$ cat src/rtl/hydration_pkg.sv
// Shared types and widths for the hydration reminder controller.
package hydration_pkg;

   typedef enum logic [1:0] {
      IDLE   = 2'd0,
      COUNT  = 2'd1,
      ALERT  = 2'd2,
      SNOOZE = 2'd3
   } state_t;

   localparam int unsigned SECS_W   = 12;
   localparam int unsigned MISSED_W = 4;
   localparam logic [MISSED_W-1:0] MISSED_MAX = 4'd15;

endpackage

$ cat src/rtl/hydration_reminder_ctrl_btn_rise_sync.sv
// Two-flop synchronizer plus registered rising-edge detector for a raw push button.
module btn_rise_sync (
   input  logic clk,
   input  logic reset,
   input  logic btn_in,
   output logic rise
);

   logic meta_q, sync_q, prev_q, rise_q;

   always_ff @(posedge clk) begin
      if (reset) begin
         meta_q <= 1'b0;
         sync_q <= 1'b0;
         prev_q <= 1'b0;
         rise_q <= 1'b0;
      end else begin
         meta_q <= btn_in;
         sync_q <= meta_q;
         prev_q <= sync_q;
         rise_q <= sync_q & ~prev_q;
      end
   end

   assign rise = rise_q;

endmodule

$ cat src/rtl/hydration_reminder_ctrl.sv
// Drink-interval timer: counts down, raises a beeping alert, handles ack/snooze/missed.
module hydration_reminder_ctrl
   import hydration_pkg::*;
#(
   parameter int unsigned TICKS_PER_SEC = 25000000,
   parameter int unsigned INTERVAL_SEC  = 1800,
   parameter int unsigned SNOOZE_SEC    = 300,
   parameter int unsigned ALERT_MAX_SEC = 60
) (
   input  logic                clk,
   input  logic                reset,
   input  logic                enable,
   input  logic                ack_btn,
   input  logic                snooze_btn,
   output logic                reminder,
   output logic                alert,
   output logic [SECS_W-1:0]   secs_left,
   output logic [MISSED_W-1:0] missed,
   output logic [1:0]          state
);

   localparam int unsigned PRESC_W = (TICKS_PER_SEC > 2) ? $clog2(TICKS_PER_SEC) : 1;
   localparam logic [PRESC_W-1:0] PRESC_LAST = PRESC_W'(TICKS_PER_SEC - 1);
   localparam logic [PRESC_W-1:0] PRESC_HALF = PRESC_W'(TICKS_PER_SEC / 2 - 1);
   localparam logic [SECS_W-1:0]  LOAD_INT   = SECS_W'(INTERVAL_SEC);
   localparam logic [SECS_W-1:0]  LOAD_SNZ   = SECS_W'(SNOOZE_SEC);
   localparam logic [SECS_W-1:0]  LOAD_ALRT  = SECS_W'(ALERT_MAX_SEC);
   localparam logic [SECS_W-1:0]  ONE_SEC    = SECS_W'(1);

   state_t                state_q, state_d;
   logic [PRESC_W-1:0]    presc_q, presc_d;
   logic [SECS_W-1:0]     secs_q, secs_d;
   logic [MISSED_W-1:0]   missed_q, missed_d;
   logic                  beep_q, beep_d;
   logic                  ack_rise, snooze_rise;
   logic                  sec_tick, half_tick;

   btn_rise_sync u_ack_sync (
      .clk    (clk),
      .reset  (reset),
      .btn_in (ack_btn),
      .rise   (ack_rise)
   );

   btn_rise_sync u_snooze_sync (
      .clk    (clk),
      .reset  (reset),
      .btn_in (snooze_btn),
      .rise   (snooze_rise)
   );

   assign sec_tick  = (presc_q == PRESC_LAST);
   assign half_tick = (presc_q == PRESC_HALF) || sec_tick;

   always_comb begin
      state_d  = state_q;
      secs_d   = secs_q;
      missed_d = missed_q;
      beep_d   = 1'b0;
      if (!enable) begin
         state_d = IDLE;
         secs_d  = '0;
      end else begin
         unique case (state_q)
            IDLE: begin
               state_d = COUNT;
               secs_d  = LOAD_INT;
            end
            COUNT: begin
               if (ack_rise) begin
                  secs_d   = LOAD_INT;
                  missed_d = '0;
               end else if (sec_tick) begin
                  if (secs_q == ONE_SEC) begin
                     state_d = ALERT;
                     secs_d  = LOAD_ALRT;
                     beep_d  = 1'b1;
                  end else begin
                     secs_d = secs_q - ONE_SEC;
                  end
               end
            end
            ALERT: begin
               beep_d = half_tick ? ~beep_q : beep_q;
               if (ack_rise) begin
                  state_d  = COUNT;
                  secs_d   = LOAD_INT;
                  missed_d = '0;
                  beep_d   = 1'b0;
               end else if (snooze_rise) begin
                  state_d = SNOOZE;
                  secs_d  = LOAD_SNZ;
                  beep_d  = 1'b0;
               end else if (sec_tick) begin
                  if (secs_q == ONE_SEC) begin
                     state_d  = COUNT;
                     secs_d   = LOAD_INT;
                     missed_d = (missed_q == MISSED_MAX) ? missed_q
                                                         : missed_q + MISSED_W'(1);
                     beep_d   = 1'b0;
                  end else begin
                     secs_d = secs_q - ONE_SEC;
                  end
               end
            end
            SNOOZE: begin
               if (ack_rise) begin
                  state_d  = COUNT;
                  secs_d   = LOAD_INT;
                  missed_d = '0;
               end else if (sec_tick) begin
                  if (secs_q == ONE_SEC) begin
                     state_d = ALERT;
                     secs_d  = LOAD_ALRT;
                     beep_d  = 1'b1;
                  end else begin
                     secs_d = secs_q - ONE_SEC;
                  end
               end
            end
            default: begin
               state_d = IDLE;
               secs_d  = '0;
            end
         endcase
      end

      // Restart the prescaler on every phase change so each phase's first second is full.
      if ((state_d != state_q) || (state_d == IDLE)) begin
         presc_d = '0;
      end else begin
         presc_d = sec_tick ? '0 : presc_q + PRESC_W'(1);
      end
   end

   always_ff @(posedge clk) begin
      if (reset) begin
         state_q  <= IDLE;
         presc_q  <= '0;
         secs_q   <= '0;
         missed_q <= '0;
         beep_q   <= 1'b0;
      end else begin
         state_q  <= state_d;
         presc_q  <= presc_d;
         secs_q   <= secs_d;
         missed_q <= missed_d;
         beep_q   <= beep_d;
      end
   end

   assign reminder  = beep_q;
   assign alert     = (state_q == ALERT);
   assign secs_left = secs_q;
   assign missed    = missed_q;
   assign state     = state_q;

endmodule

$ cat config.mk
export PLATFORM = ihp-sg13g2
export DESIGN_NAME = hydration_reminder_ctrl
export DESIGN_NICKNAME = d
export VERILOG_FILES = /design/src/rtl/hydration_pkg.sv /design/src/rtl/hydration_reminder_ctrl_btn_rise_sync.sv /design/src/rtl/hydration_reminder_ctrl.sv
export SDC_FILE = /design/constraint.sdc
export NUM_CORES = 1
export LEC_CHECK = 0
export ABC_AREA = 0
export ABC_CLOCK_PERIOD_IN_PS = 1350
export BUFFER_PORTS_ARGS = -buffer_cell sg13g2_buf_4
export CORE_MARGIN = 20
export CORE_UTILIZATION = 53
export DETAILED_ROUTE_END_ITERATION = 6
export GPL_TIMING_DRIVEN = 0
export PLACE_DENSITY = 0.77
export SLEW_MARGIN = 20
export SYNTH_ARGS = -nofsm -noshare
export SYNTH_HDL_FRONTEND = slang
export SYNTH_SLANG_ARGS = --single-unit
$ cat constraint.sdc
create_clock -name clk -period 1.35 [get_ports clk]
set_clock_uncertainty 0.15 [all_clocks]
set_input_delay 0.0675 -clock clk [delete_from_list [all_inputs] [get_ports clk]]
set_output_delay 0.0675 -clock clk [all_outputs]
set_load 0.02 [all_outputs]
$ cat ihp-sg13g2_excerpts/config.mk
# Some lines of ihp-sg13g2/config.mk
# A value set with ?= is a default, which the design's own settings replace.
export DONT_USE_CELLS += \
sg13g2_lgcp_1 \
sg13g2_sighold \
sg13g2_slgcp_1 \
sg13g2_dfrbp_2
export IO_PLACER_V ?= Metal2
export IO_PLACER_H ?= Metal3
export CORE_MARGIN ?= 17.5
export PLACE_DENSITY ?= 0.65
export MIN_ROUTING_LAYER    ?= Metal2
export MAX_ROUTING_LAYER    ?= Metal5
$ cat ihp-sg13g2_excerpts/tech.lef
# Some lines of ihp-sg13g2/lef/sg13g2_tech.lef
LAYER Metal1
  TYPE ROUTING ;
  DIRECTION HORIZONTAL ;
  PITCH 0.42 ;
  WIDTH 0.16 ;
END Metal1
LAYER Metal2
  TYPE ROUTING ;
  DIRECTION VERTICAL ;
  PITCH 0.48 ;
  WIDTH 0.20 ;
END Metal2
LAYER Metal3
  TYPE ROUTING ;
  DIRECTION HORIZONTAL ;
  PITCH 0.42 ;
  WIDTH 0.20 ;
END Metal3
LAYER Metal4
  TYPE ROUTING ;
  DIRECTION VERTICAL ;
  PITCH 0.48 ;
  WIDTH 0.20 ;
END Metal4
LAYER Metal5
  TYPE ROUTING ;
  DIRECTION HORIZONTAL ;
  PITCH 0.42 ;
  WIDTH 0.20 ;
END Metal5
# Some lines of ihp-sg13g2/lef/sg13g2_stdcell.lef
SITE CoreSite
  CLASS CORE ;
  SIZE 0.48 BY 3.78 ;
END CoreSite
$ cat ihp-sg13g2_excerpts/setRC.tcl
# Some lines of ihp-sg13g2/setRC.tcl
# Resistance in kohm and capacitance in pF, per um of wire. Final timing uses extracted values instead.
set_layer_rc -layer Metal2 -resistance 2.53519E-03 -capacitance 1.69121E-04
set_layer_rc -layer Metal3 -resistance 1.54329E-03 -capacitance 1.82832E-04
set_layer_rc -layer Metal4 -resistance 6.31424E-04 -capacitance 1.66454E-04
set_layer_rc -layer Metal5 -resistance 6.84051E-04 -capacitance 8.57431E-05
set_wire_rc -signal -resistance 2.07259E-03 -capacitance 1.73072E-04
set_wire_rc -clock -resistance 2.48603E-03 -capacitance 1.44812E-04
$ cat ihp-sg13g2_excerpts/cells.lib
/* Excerpt of the cell library that the flow read, with its values unchanged. Cells: for some kinds
   of gate, the type with the most total area after synthesis. Some cells of the worst setup path
   after synthesis are included. Delay tables are given for some arcs of that path, cut to the rows
   and columns near its slews and loads. Where several tables fit an arc's edges, the slowest sets
   its delay; tables that set no delay on this path are left out. Everything else is left out. */
/* ihp-sg13g2/lib/sg13g2_stdcell_typ_1p20V_25C.lib */
library (sg13g2_stdcell_typ_1p20V_25C) {
  delay_model : table_lookup;
  capacitive_load_unit (1,pf);
  leakage_power_unit : "1pW";
  time_unit : "1ns";
  voltage_unit : "1V";
  nom_temperature : 25;
  nom_voltage : 1.2;
  operating_conditions (sg13g2_stdcell_typ_1p20V_25C) {
    process : 1;
    temperature : 25;
    voltage : 1.2;
  }
  lu_table_template (TIMING_DELAY_7x7ds1) {
    variable_1 : input_net_transition;
    variable_2 : total_output_net_capacitance;
  }
  cell (sg13g2_a221oi_1) {
    area : 14.5152;
    pin (Y) {
      direction : "output";
      function : "!((A1*A2)+(B1*B2)+C1)";
      timing () {
        related_pin : "A2";
        timing_sense : negative_unate;
        timing_type : combinational;
        when : "(A1 * B1 * !B2 * !C1)";
        cell_rise (TIMING_DELAY_7x7ds1) {
          index_1 ("0.0186, 0.0966");
          index_2 ("0.001, 0.0234");
          values ( \
            "0.118621, 0.318279", \
            "0.148888, 0.349803" \
          );
        }
      }
    }
    pin (A1) {
      direction : "input";
      capacitance : 0.00296655;
    }
    pin (A2) {
      direction : "input";
      capacitance : 0.00300247;
    }
    pin (B1) {
      direction : "input";
      capacitance : 0.00292453;
    }
    pin (B2) {
      direction : "input";
      capacitance : 0.00302059;
    }
    pin (C1) {
      direction : "input";
      capacitance : 0.0028559;
    }
  }
  cell (sg13g2_buf_1) {
    area : 7.2576;
    pin (X) {
      direction : "output";
      function : "A";
      timing () {
        related_pin : "A";
        timing_sense : positive_unate;
        timing_type : combinational;
        cell_fall (TIMING_DELAY_7x7ds1) {
          index_1 ("0.0186, 0.0966");
          index_2 ("0.0234, 0.039");
          values ( \
            "0.107891, 0.142774", \
            "0.142136, 0.177085" \
          );
        }
      }
    }
    pin (A) {
      direction : "input";
      capacitance : 0.00226339;
    }
  }
  cell (sg13g2_dfrbpq_1) {
    area : 48.9888;
    cell_leakage_power : 510.516;
    pin (Q) {
      direction : "output";
      function : "IQ";
      timing () {
        related_pin : "CLK";
        timing_sense : non_unate;
        timing_type : rising_edge;
        cell_fall (TIMING_DELAY_7x7ds1) {
          index_1 ("0.0186, 0.0966");
          index_2 ("0.001, 0.0234");
          values ( \
            "0.154285, 0.209118", \
            "0.191894, 0.246853" \
          );
        }
      }
    }
    pin (CLK) {
      direction : "input";
      capacitance : 0.00276968;
    }
    pin (D) {
      direction : "input";
      capacitance : 0.00141962;
    }
    pin (RESET_B) {
      direction : "input";
      capacitance : 0.00508666;
    }
    ff (IQ,IQN) {
      clear : "RESET_B'";
      clocked_on : "CLK";
      next_state : "D";
    }
  }
  cell (sg13g2_mux2_1) {
    area : 18.144;
    pin (X) {
      direction : "output";
      function : "(!S*A0)+(S*A1)";
      timing () {
        related_pin : "A0";
        timing_sense : positive_unate;
        timing_type : combinational;
        cell_fall (TIMING_DELAY_7x7ds1) {
          index_1 ("0.0186, 0.0966");
          index_2 ("0.001, 0.0234");
          values ( \
            "0.0971854, 0.171616", \
            "0.128783, 0.204304" \
          );
        }
      }
    }
    pin (A0) {
      direction : "input";
      capacitance : 0.00278055;
    }
    pin (A1) {
      direction : "input";
      capacitance : 0.00288461;
    }
    pin (S) {
      direction : "input";
      capacitance : 0.00505031;
    }
  }
  cell (sg13g2_nand2b_2) {
    area : 14.5152;
    pin (Y) {
      direction : "output";
      function : "!(!A_N*B)";
      timing () {
        related_pin : "B";
        timing_sense : negative_unate;
        timing_type : combinational;
        cell_fall (TIMING_DELAY_7x7ds1) {
          index_1 ("0.174, 0.3294");
          index_2 ("0.001, 0.0468");
          values ( \
            "0.0602434, 0.206255", \
            "0.0761152, 0.262702" \
          );
        }
      }
    }
    pin (A_N) {
      direction : "input";
      capacitance : 0.00219968;
    }
    pin (B) {
      direction : "input";
      capacitance : 0.00561566;
    }
  }
  cell (sg13g2_nand3_1) {
    area : 9.072;
    cell_leakage_power : 87.1848;
    pin (Y) {
      direction : "output";
      function : "!(A*B*C)";
    }
    pin (A) {
      direction : "input";
      capacitance : 0.00287977;
    }
    pin (B) {
      direction : "input";
      capacitance : 0.00300949;
    }
    pin (C) {
      direction : "input";
      capacitance : 0.00297917;
    }
  }
  cell (sg13g2_nor2_1) {
    area : 7.2576;
    cell_leakage_power : 82.9235;
    pin (Y) {
      direction : "output";
      function : "!(A+B)";
      timing () {
        related_pin : "B";
        timing_sense : negative_unate;
        timing_type : combinational;
        cell_rise (TIMING_DELAY_7x7ds1) {
          index_1 ("0.0966, 0.174");
          index_2 ("0.001, 0.0234, 0.039");
          values ( \
            "0.0583183, 0.203188, 0.293381", \
            "0.0706742, 0.236449, 0.327929" \
          );
        }
      }
    }
    pin (A) {
      direction : "input";
      capacitance : 0.00304068;
    }
    pin (B) {
      direction : "input";
      capacitance : 0.00291906;
    }
  }
  cell (sg13g2_xor2_1) {
    area : 14.5152;
    cell_leakage_power : 184.817;
    pin (X) {
      direction : "output";
      function : "(A^B)";
    }
    pin (A) {
      direction : "input";
      capacitance : 0.00574527;
    }
    pin (B) {
      direction : "input";
      capacitance : 0.00513561;
    }
  }
}
---- Cells and area after synthesis, for the excerpt's cell types ----
instances and area
  library cell                   number  area of all instances (um^2)
  dfrbpq_1                       52      2547.4
  nor2_1                         42      304.8
  xor2_1                         17      246.8
  nand3_1                        18      163.3
  a221oi_1                       5       72.6
  buf_1                          4       29.0
  mux2_1                         1       18.1
  nand2b_2                       1       14.5
  types not in the excerpt (27)  170     1703.6
  total                          310     5100.1

---- Worst setup path after synthesis, arc by arc ----
Ideal clock, no wire load.
launch
  path kind ............................... flip-flop to flip-flop
  clock arrival at the launching flip-flop .. 0.0000 ns
arcs
  library cell  timing arc  edge in and out  input transition (ns)  load capacitance (pF)  cell delay (ns)
  dfrbpq_1      CLK->Q      rise->fall       0.0000                 0.0222                 0.1973
  buf_1         A->X        fall->fall       0.0754                 0.0265                 0.1398
  nor2b_1       A->Y        fall->rise       0.0895                 0.0310                 0.2438
  nand2b_2      B->Y        rise->fall       0.2696                 0.0234                 0.1536
  nor2_1        B->Y        fall->rise       0.1208                 0.0117                 0.1344
  nand2b_1      B->Y        rise->fall       0.1267                 0.0050                 0.0867
  mux2_1        A0->X       fall->fall       0.0543                 0.0030                 0.1182
  a221oi_1      A2->Y       fall->rise       0.0357                 0.0014                 0.1289
at the end point
  data arrival time ....................... 1.2027 ns
  required time ........................... 1.0619 ns
  path slack .............................. -0.1407 ns

==> out/qor.tcl <==
set qor(run_status) {finished with violations}
set qor(violations_in_the_final_reports) {negative setup slack}
set qor(post_synth_inst_count) 310
set qor(syn_to_final_growth_pct) 34.76
set qor(number_of_fillers_in_the_final_layout) 426
set qor(pd_cells_nw_per_um2) 418.1
set qor(drt-initial-drc-count) 273
set qor(required_ns) 1.28
set qor(global_route.overflow_total) 0
set qor(num_io_pins) 25
set qor(worst_pin_slew_ns) 0.2510
set qor(grt_first_pass_wirelength_um) 15310
set qor(gp_routability_congestion) 0.4768
set qor(tritoncts_clock_tree) {built}
set qor(max_fanout_violation_count) 0
set qor(dieArea_sq_um) 19070
set qor(synth_area_per_cell_sq_um) 16.45
set qor(timing.critical_path.from_type) {flip-flop}
set qor(metal3_wirelength_um) 3831
set qor(final_antenna_net_count) 0
set qor(crit_chain) {or4_1, nor4_2, nand2_2, buf_8, nor2_2, buf_8, nand4_1, a221oi_1}
set qor(post_synth_num_cell_types) 35
set qor(chipWidth_um) 138.1
set qor(grt_pass1_vias) 2442
set qor(grt_start_max_net_pins) 9
set qor(leakagePower_nw) 189.1
set qor(antennaDiodeCount) 0
set qor(post_drt_wl_per_cell_um) 21.17
set qor(buffer_ports.inserted) 24
set qor(slew_headroom_pct) 89.99
set qor(setup_viol) 39
set qor(number_of_clock_sinks_seen_by_cts) 52
set qor(metal4_wirelength_um) 388
set qor(post-dp-hpwl_um) 6521
set qor(clk_pin_slew_ns) 0.05
set qor(topRoutingLayerUsed) {Metal5}
set qor(layout_worst_path_cycle_share_pct) 115.8
set qor(tap_cells) 0
set qor(data_arrival_time_of_the_critical_path_ns) 1.49
set qor(ys.warnings.count) 1
set qor(start_util_pct) 55.12
set qor(wirelength_metal2_um) 5708
set qor(clock_tree.htree_level_count) 3
set qor(synth-seq-cells) 52
set qor(final_common_cell) {sg13g2_buf_1}
set qor(end_kind) {flip-flop}
set qor(worst_hold_slack_ns) 0.03547
set qor(finalWorstSetupSlack_ns) -0.2139
set qor(grt_setup_unrepaired) {true}
set qor(rows) 25
set qor(critical-path-top-cell-by-count) {sg13g2_buf_8}
set qor(cts-root-buf) {sg13g2_buf_4}
set qor(detail_route.wirelength_um) 9970
set qor(layout_min_cycle_time_ns) 1.564
set qor(fp.coreArea_sq_um) 9253
set qor(synthesis.area_sq_um) 5100
set qor(track_usage_pct) 6.879
set qor(detailedPlace.worstSlack_ns) -0.4758
set qor(critical-path-max-stage-delay_ns) 0.23
set qor(chipHeight_um) 138.1
set qor(layout-drive-gt1-share_pct) 23.14
set qor(antenna_violations_before_repair) 0
set qor(drc) 0
set qor(tritoncts.num_buffers) 9
set qor(maximum_clock_path_buffer_count) 2
set qor(total_power_mw) 2.873
set qor(criticalPathCategory) {reg2reg}
set qor(post_drt_via_cell_ratio) 5.548
set qor(max_cap_viol_count) 0
set qor(mostFrequentLayoutCells) {sg13g2_buf_1 (59), sg13g2_tiehi (52), sg13g2_buf_4 (36), sg13g2_dfrbpq_1 (32), sg13g2_nor2_1 (31)}
set qor(report.final.hold_viol_count) 0
set qor(fmax_ghz) 0.6394
set qor(clk_latency_ns) 0.24
set qor(max-vdd-ir-drop_mv) 5.213
set qor(first_pass_iters) 4
set qor(via_count) 2613
set qor(design.final.nets) 471
set qor(finalMaxSlewViolations) 0
set qor(timing.hold.worst.class) {in2reg}
set qor(critPathMaxFanout) 8
set qor(ys_seq_area_share_pct) 49.95
set qor(critical-path-slowest-cell) {sg13g2_or4_1}
[cells by family after synthesis]
logic type,synth area share [%]
AO/OA/AOI/OAI,7.397
XOR/XNOR,8.254
buffers and inverters,4.269
flip-flops,49.95
multiplexers,0.3558
other,0.1423
AND/OR/NAND/NOR,29.63
[metal layers]
layer	vias up	GRT usage, %
Metal1	1370	-
Metal2	1156	19.41
Metal3	83	9.409
Metal4	4	0
Metal5	-	0
[sequential cells by signal (all words and copies together), names as in the netlist, 2 cells and up]
| name | count |
|---|---|
| state | 2 |
| presc_q | 25 |
| missed | 4 |
| secs_left | 12 |
[power by group]
| group | internal, mW | switching (mW) |
|---|---|---|
| registers | 2.10 | 0.00931 |
| clock network | 0.280 | 0.345 |
| logic | 0.0612 | 0.0804 |
| total | 2.44 | 0.435 |
[area by class of cell]
class | instances | area (sq um) | share of cell area [%]
Sequential cell | 52 | 2584 | 37.59
Multi-Input combinational cell | 231 | 2449 | 35.64
Timing Repair Buffer | 98 | 1096 | 15.95
Tie cell | 52 | 377.4 | 5.491
Clock buffer | 12 | 152.4 | 2.218
Buffer | 8 | 114.3 | 1.663
Inverter | 14 | 78.02 | 1.135
Clock inverter | 4 | 21.77 | 0.3168
[cell usage after synthesis]
library cell	n	share of area (%)
sg13g2_nand2_2	1	0.21
sg13g2_nand2b_1	9	1.6
sg13g2_buf_2	4	0.71
sg13g2_and3_1	5	1.2
sg13g2_and4_1	3	0.85
sg13g2_a21o_1	2	0.50
sg13g2_or4_1	2	0.57
sg13g2_nand4_1	12	2.6
sg13g2_nor2b_1	15	2.7
sg13g2_a21oi_1	13	2.3
sg13g2_tiehi	1	0.14
sg13g2_buf_4	2	0.57
sg13g2_nand2_1	17	2.4
sg13g2_o21ai_1	13	2.3
sg13g2_a221oi_1	5	1.4
sg13g2_dfrbpq_1	52	50
sg13g2_nor3_1	11	2.0
sg13g2_inv_1	14	1.5
sg13g2_nand3b_1	2	0.50
sg13g2_xnor2_1	12	3.4
sg13g2_nor4_1	9	1.9
sg13g2_or2_2	2	0.43
sg13g2_mux2_1	1	0.36
sg13g2_buf_1	4	0.57
sg13g2_nor2_2	1	0.21
sg13g2_and2_1	8	1.4
sg13g2_nor2_1	42	6.0
sg13g2_nand3_1	18	3.2
sg13g2_nor4_2	1	0.43
sg13g2_or2_1	1	0.18
sg13g2_a22oi_1	4	0.85
sg13g2_xor2_1	17	4.8
sg13g2_buf_8	2	0.92
sg13g2_or3_1	4	1.0
sg13g2_nand2b_2	1	0.28
[per-stage QoR]
stage / cells / util (%) / cell area [sq um] / TNS, ns
5_1_grt: 471 / 74.27 / 6873 / -7.457
2_1_floorplan: 361 / - / 5501 / -0.9990
3_3_place_gp: 385 / 63.22 / 5850 / -7.172
4_1_cts: 449 / 70.94 / 6565 / -4.448
3_5_place_dp: 396 / 64.08 / 5929 / -13.65
6_report: 471 / 74.27 / 6873 / -4.476
[critical path, delay by kind of cell (launching register included)]
family	cells	cell delay, ns
AO/OA/AOI/OAI	1	0.17
buffers and inverters	2	0.20
flip-flops	1	0.21
AND/OR/NAND/NOR	5	0.66
[repair_timing]
action                                  CTS  global route
gates resized for setup                  43            33
setup buffers                            39            24
hold buffers                              5             0
endpoints found under the setup margin   44            44
pin swaps                                32            25
hold endpoints to repair                 12             0
[path summary, 6_finish.rpt]
path | start | endpoint | slack, ns | cells past startpoint
setup / recovery | secs_left[6] | missed[3] | -0.21 | 8
hold / removal | reset | secs_left[2] | 0.04 | 4
setup reg to reg | secs_left[6] | missed[3] | -0.21 | 8
hold reg to reg | u_ack_sync.prev_q | u_ack_sync.rise | 0.09 | 1
Power figures use the tool's default switching activity.
